File: config.mk
export PLATFORM = asap7
export DESIGN_NAME = ttc_settle_timer
export DESIGN_NICKNAME = d
export VERILOG_FILES = /design/src/rtl/ttc_pkg.sv /design/src/rtl/ttc_settle_timer.sv
export SDC_FILE = /design/constraint.sdc
export NUM_CORES = 1
export LEC_CHECK = 0
export BUFFER_PORTS_ARGS = -buffer_cell BUFx2_ASAP7_75t_R
export CAP_MARGIN = 25
export CORE_AREA = 2.5 2.5 6.6 6.8
export CORNER = WC
export DETAILED_ROUTE_END_ITERATION = 12
export DIE_AREA = 0 0 9.1 9.3
export MAX_ROUTING_LAYER = M5
export PLACE_DENSITY = 0.78
export SKIP_CTS_REPAIR_TIMING = 1
export SLEW_MARGIN = 30
export SYNTH_ARGS = -nofsm -noshare
export SYNTH_HDL_FRONTEND = slang
export SYNTH_SLANG_ARGS = --single-unit
File: constraint.sdc
# times in ps, capacitances in fF
create_clock -name clk -period 1087 [get_ports clk]
set_input_delay 271.75 -clock clk [delete_from_list [all_inputs] [get_ports clk]]
set_output_delay 271.75 -clock clk [all_outputs]
set_load 10 [all_outputs]
File: src/rtl/ttc_pkg.sv
// Shared definitions for the sweep-style truth table checkers.
// Holds the FSM state encoding and the settle timer width.
package ttc_pkg;

  localparam int TIMER_W = 8;

  typedef logic [1:0] ttc_state_t;

  localparam ttc_state_t ST_IDLE   = 2'd0;
  localparam ttc_state_t ST_SETTLE = 2'd1;
  localparam ttc_state_t ST_SAMPLE = 2'd2;
  localparam ttc_state_t ST_DONE   = 2'd3;

endpackage

File: src/rtl/ttc_settle_timer.sv
// Loadable down-counter with a zero flag. It paces each vector of a sweep.
// Priority: load over decrement. The count holds at zero.
module ttc_settle_timer
  import ttc_pkg::*;
(
  input  logic               clk,
  input  logic               reset_n,
  input  logic               load,
  input  logic [TIMER_W-1:0] load_val,
  input  logic               dec,
  output logic               zero
);

  logic [TIMER_W-1:0] count_q, count_d;

  always_comb begin
    count_d = count_q;
    if (load) begin
      count_d = load_val;
    end else if (dec && (count_q != '0)) begin
      count_d = count_q - TIMER_W'(1);
    end
  end

  always_ff @(posedge clk or negedge reset_n) begin
    if (!reset_n) begin
      count_q <= '0;
    end else begin
      count_q <= count_d;
    end
  end

  assign zero = (count_q == '0);

endmodule

# == Yosys cells after proc, flatten, opt, wreduce, memory -nomap -nowiden ==
# Cells that the tools add are included.
# classes
addsub,1
mux,2
reduce_logical,4
# ops
cell,count
8-bit two-way mux,2
8-bit logical NOT,1
8-bit nonzero test,1
"8-bit by 1-bit subtractor with 8-bit output, second input constant",1
2-bit nonzero test,1
1-bit logical AND,1
# totals
register_bits,8
input_bits,12
output_inout_bits,1

# == Logic depth before layout (Yosys ltp) ==
# Gate-level depths: netlist of the first run.
# depth
ltp_word,4
depth_mapped,7

# == Worst setup path before layout of the first run ==
# Ideal clock, no wire load.
# synth_timing
path_kind,register to output
startpoint,reg count_q[0]
endpoint,out zero
t_arrival_ps,252.1
t_required_ps,815.2
path_slack_ps,563.1
stages_incl_launch_ff,4
path_buffers,1
path_cell_list,DFFASRHQNx1 -> AND4x2 -> BUFx6f -> AND2x2
# synth_via
elab_chain_len,1
# synth_lines
element,line_no,source
start: declaration,ttc_settle_timer.sv:14,"logic [TIMER_W-1:0] count_q, count_d;"
start signal: assignment,ttc_settle_timer.sv:29,count_q <= count_d;
8-bit logical NOT,ttc_settle_timer.sv:33,assign zero = (count_q == '0);
end: declaration,ttc_settle_timer.sv:11,output logic zero
# Every way passes these cells.

# == Worst setup path in the final report of the first run ==
# Ends and elaborated chain as after synthesis.

==> out/qor.csv, run 1 <==
stage;metric;value;unit
setup_path;CP Launch Type;flip-flop;
timing;Setup Viol. Count Final;0;
clock_tree;clock slew at reported path FFs;25;ps
clock_tree;Max clock buf depth;2;
pwr;static leakage;86.35;nW
final_layout;Core Util, Final;60.44;%
floorplan;Ports;13;
final_layout;antenna fix cells;0;
logic_synthesis;Synth area leader;DFFASRHQNx1;
timing;Setup Skew;4.260;ps
timing;Max Fclk;1.597;GHz
floorplan;Die Wd;9.100;µm
setup_path;delay-heaviest family, CP;simple AND/OR/NAND/NOR gates;
route;total number of vias;572;
timing;Tmin final;626.2;ps
timing;Final Hold Fails;0;
logic_synthesis;cells after synthesis;61;
final_layout;max FFs per register;8;
route;DR WL/cell;1.481;µm
final_layout;Filler Cells Inserted;100;
pwr;design internal power;11.48;µW
route;Pre-Repair DR Iteration Count;3;
route;DRT Wirelength;160;µm
timing;Tcrit/Tclk final;57.61;%
pwr;net switching power figure;5.479;µW
floorplan;Die Area;84.63;µm²
final_layout;Area Overhead vs Synth;20.57;%
placement;Post-Place Cell Area;9.696;µm²
placement;pre-CTS WS;526.7;ps
logic_synthesis;area fraction of the dominant cell type after synthesis;36.88;%
setup_path;slowest CP cell;DFFASRHQNx1;
grt;global route overflow;0;
logic_synthesis;synthesized flop and latch total;8;
pwr;Cell Pwr Density;1719;nW/µm²
timing;Rel. slew slack;52.61;%
grt;Total GRT Usage;3.171;%
clock_tree;Root Buffer;BUFx2;
setup_path;Crit path required time;815;ps
timing;Slew Limit Fails;0;
floorplan;# rows;15;
grt;first-pass GRT wire length;255;µm
grt;vias in the first global route;546;
grt;largest net degree at the start of global routing;15;
pwr;worst vdd ir;450.1;µV
logic_synthesis;register area share after synthesis;36.88;%
logic_synthesis;Avg Cell Area, Syn;0.1348;µm²
timing;Fin Hold WS;113.3;ps
timing;Final TNS setup;0;ps
pwr;Sw Ratio;32.15;%
clock_tree;CTS tree;done;
logic_synthesis;Ys Warns;1;
clock_tree;CTS buffer count;3;
floorplan;core area;16.40;µm²
route;Detail Route Antenna Nets;0;
setup_path;Crit Path Max Fanout;10;
pwr;Reg power frac;45.5;%
min_path;Hold Crit Class;flip-flop to flip-flop;
placement;DPL Wire Length;128.1;µm
final_layout;multi-input logic area;4.214;µm²
job;max_cap viols;0;
run_status;status;completed;
logic_synthesis;Cell variety after synth;21;
final_layout;Reg area;3.033;µm²
timing;worst slew pin tran;151.6;ps
final_layout;most frequent cells in the layout;15 x BUFx2, 8 x INVx1, 8 x DFFASRHQNx1, 8 x TIEHIx1, 6 x AND2x2;
final_layout;most common cell after layout, fill and taps aside;BUFx2;
final_layout;largest registers;count_q (8);
timing;final setup margin;460.8;ps
pwr;Gate power share;28.2;%
placement;gpl congestion;0.5047;
pwr;Clk network pwr share;26.3;%
setup_path;Crit path largest cell delay;111;ps
final_layout;Layout Nets;92;
placement;I/O Buffers;12;
setup_path;WS Path Type;flip-flop to output pin;
setup_path;CP arrival;354;ps
final_layout;cell area after layout;9.914;µm²
setup_path;worst path cell trace;AND4x2 > AND2x2 > BUFx2;
floorplan;Initial Util;50.13;%
final_layout;share of layout cells above drive strength 1;42.31;%
floorplan;die height;9.300;µm
setup_path;CP Buf/Inv Count;1;
logic_synthesis;Synth area leaders;DFFASRHQNx1 37%, AND2x2 6.4%, AND4x2 5.7%, AO21x1 5.3%, BUFx6f 5.3%;
clock_tree;clock latency on the worst-skew pair;56;ps
final_layout;register name with the most flops;count_q;
clock_tree;Clock Sinks;8;
route;via density per instance;5.296;
route;DRC;0;
route;initial drt markers;33;
timing;unrepaired setup endpoints after global routing;false;
clock_tree;CTS H-Tree Depth;1;
setup_path;element type at the critical path end;output pin;
logic_synthesis;mapped cell area;8.223;µm²
cell usage after synthesis, drive strengths merged:
cell type,n
TIEHI,1
AO21,5
BUF,5
AND4,5
AND2,6
AOI21,3
NAND3,1
OAI21,3
OA211,3
XNOR2,1
AO31,1
NAND2,2
INV,8
OR4,1
DFFASRHQN,8
OR3,3
XOR2,1
OA21,2
AND3,2
stage by stage:
stage	total power, mW	std cells
2_1_floorplan	0.01223	68
3_3_place_gp	0.01260	105
3_5_place_dp	0.01266	105
4_1_cts	0.01713	108
5_1_grt	0.01781	108
6_report	0.01704	108
worst paths after layout:
path	from	end	slack [ps]	depth (start not counted)
max in group asynchronous	reset_n	count_q[5]	855	1
max	count_q[0]	zero	461	3
min reg2reg	count_q[7]	count_q[7]	113	2
max reg2reg	count_q[0]	count_q[1]	710	4
min	count_q[7]	count_q[7]	113	2
min in group asynchronous	reset_n	count_q[2]	212	1
routing by layer:
| layer | GRT usage (%) | vias up | wire length, µm |
|---|---|---|---|
| M7 | - | - | 0 |
| M6 | - | 0 | 0 |
| M5 | 2.486 | 0 | 16 |
| M4 | 0.9429 | 10 | 17 |
| M3 | 4.147 | 28 | 69 |
| M2 | 4.540 | 300 | 57 |
| M1 | - | 234 | - |
area by class of cell:
| cell class | count | share of cell area [%] |
|---|---|---|
| clock buffer | 3 | 2.206 |
| inverter | 8 | 3.529 |
| multi-input combinational | 39 | 42.50 |
| sequential | 8 | 30.59 |
| tap | 30 | 8.824 |
| tie | 8 | 3.529 |
| timing repair buffer | 12 | 8.824 |
logic make-up after synthesis:
family	Yosys count	share of synthesized area, %
buffers and inverters	13	11.35
other	1	0.5319
flip-flops	8	36.88
AND/OR/NAND/NOR	20	23.94
AO/OA/AOI/OAI	17	23.40
XOR/XNOR	2	3.901
power by group through the flow:
stage	Sequential (mW)	Combinational [mW]	Clock, mW
final	0.00776	0.00480	0.00448
after floorplan	0.00772	0.00451	0
after CTS	0.00777	0.00480	0.00456
after global routing	0.00786	0.00501	0.00494
after global placement	0.00786	0.00474	0
after detailed placement	0.00789	0.00477	0
tightest hold or removal path: stages, from the launching register on:
cell and delay, ps:
DFFASRHQNx1 94, OAI21x1 18, OA21x2 24
Power figures use the tool's default switching activity.
==> inputs of run 2 (changes only) <==
==> constraint.sdc (replaced) <==
# times in ps, capacitances in fF
create_clock -name clk -period 631 [get_ports clk]
set_input_delay 157.75 -clock clk [delete_from_list [all_inputs] [get_ports clk]]
set_output_delay 157.75 -clock clk [all_outputs]
set_load 10 [all_outputs]
==> run 2 against run 1 <==
Non-clock buffer count unchanged. Sequential cell count unchanged. Sequential power increased by 71%.
==> out/qor.csv, run 2 (synthesis gave the netlist of run 1 again) <==
stage;metric;value;unit
run_status;status;completed;
grt;M2 Track Usage GR;4.368;%
setup_path;WS Path Type;flip-flop to output pin;
timing;Setup Viol. Count Final;0;
setup_path;Crit path required time;473;ps
route;DR WL/cell;1.435;µm
setup_path;CP arrival;353;ps
timing;Slew Limit Fails;0;
floorplan;# rows;15;
grt;first-pass GRT wire length;251;µm
route;DRT Wirelength;155;µm
placement;I/O Buffers;12;
job;max_cap viols;0;
setup_path;CP Launch Type;flip-flop;
pwr;static leakage;86.35;nW
clock_tree;Root Buffer;BUFx2;
clock_tree;Clock Sinks;8;
clock_tree;CTS buffer count;3;
clock_tree;Max clock buf depth;2;
final_layout;antenna fix cells;0;
timing;Tmin final;510.6;ps
floorplan;core area;16.40;µm²
grt;vias in the first global route;544;
grt;Total GRT Usage;3.139;%
final_layout;register name with the most flops;count_q;
final_layout;largest registers;count_q (8);
clock_tree;CTS H-Tree Depth;1;
placement;DPL Wire Length;127;µm
pwr;Cell Pwr Density;2952;nW/µm²
timing;Max Fclk;1.959;GHz
grt;busiest grt layer;M2;
floorplan;Initial Util;50.13;%
final_layout;share of layout cells above drive strength 1;42.31;%
grt;global route overflow;0;
final_layout;Layout Nets;92;
setup_path;Crit Path Max Fanout;10;
route;via density per instance;5.102;
timing;Setup Skew;3.780;ps
clock_tree;CTS tree;done;
final_layout;most common cell after layout, fill and taps aside;BUFx2;
setup_path;element type at the critical path end;output pin;
final_layout;max FFs per register;8;
floorplan;Die Wd;9.100;µm
grt;M4 Usage GRT;1.241;%
route;DRC;0;
clock_tree;clock slew at reported path FFs;25;ps
timing;worst slew pin tran;152.1;ps
final_layout;most frequent cells in the layout;15 x BUFx2, 8 x INVx1, 8 x DFFASRHQNx1, 8 x TIEHIx1, 6 x AND2x2;
timing;Rel. slew slack;52.46;%
final_layout;Area Overhead vs Synth;20.57;%
timing;unrepaired setup endpoints after global routing;false;
route;Detail Route Antenna Nets;0;
timing;Final TNS setup;0;ps
timing;Final Hold Fails;0;
timing;Tcrit/Tclk final;80.91;%
pwr;Final Power;29.26;µW
route;initial drt markers;43;
route;total number of vias;551;
clock_tree;clock latency on the worst-skew pair;56;ps
min_path;Hold Crit Class;input pin to asynchronous set/reset pin;
floorplan;Die Area;84.63;µm²
floorplan;Ports;13;
floorplan;die height;9.300;µm
placement;gpl congestion;0.5048;
grt;M3 Use GR;4.076;%
grt;largest net degree at the start of global routing;15;
pwr;worst vdd ir;700.8;µV
route;Pre-Repair DR Iteration Count;3;
run 2: cell counts in the layout (fill, tap and decap cells not counted):
No cell type changed its count.
run 2: worst max-delay path, cell delays in order (launching register included):
cell         delay, ps
DFFASRHQNx1        110
AND4x2              89
AND2x2              39
BUFx2               56
run 2: area by class of cell:
type                            count  area [µm²]
Fill cell                         100       6.488
Multi-Input combinational cell     39       4.214
Sequential cell                     8       3.033
Timing Repair Buffer               12      0.8748
Tap cell                           30      0.8748
Inverter                            8      0.3499
Tie cell                            8      0.3499
Clock buffer                        3      0.2187
run 2: path summary, 6_finish.rpt:
kind / startpoint / endpoint / slack (ps) / cells after the start
setup / recovery: count_q[0] / zero / 120 / 3
hold / removal: reset_n / count_q[2] / 98 / 1
setup reg to reg: count_q[0] / count_q[1] / 257 / 4
hold reg to reg: count_q[7] / count_q[7] / 115 / 2
max in group asynchronous: reset_n / count_q[7] / 514 / 1
min in group clk: count_q[7] / count_q[7] / 115 / 2
run 2: power by group:
part           switching [mW]  internal [mW]
Sequential            0.00169         0.0116
Combinational         0.00378        0.00436
Clock                 0.00394        0.00378
run 2: metal layers:
| layer | wire length, µm | part of all wire [%] | vias to the layer above |
|---|---|---|---|
| M2 | 55 | 35 | 283 |
| M7 | 0 | 0 | - |
| M6 | 0 | 0 | 0 |
| M1 | - | - | 234 |
| M4 | 17 | 11 | 10 |
| M5 | 15 | 9.7 | 0 |
| M3 | 67 | 43 | 24 |
run 2: stage by stage:
stage                     utilization, %  instances  cell area (µm²)  setup WS [ps]  hold slack (ps)
after floorplan                        -         68            8.529          221.1            106.9
after global placement             59.11        105            9.696          183.2            112.6
after detailed placement           59.11        105            9.696          184.4            115.8
after CTS                          60.44        108            9.914          118.4            97.43
after global routing               60.44        108            9.914          106.7            93.63
final                              60.44        108            9.914          120.4            98.16
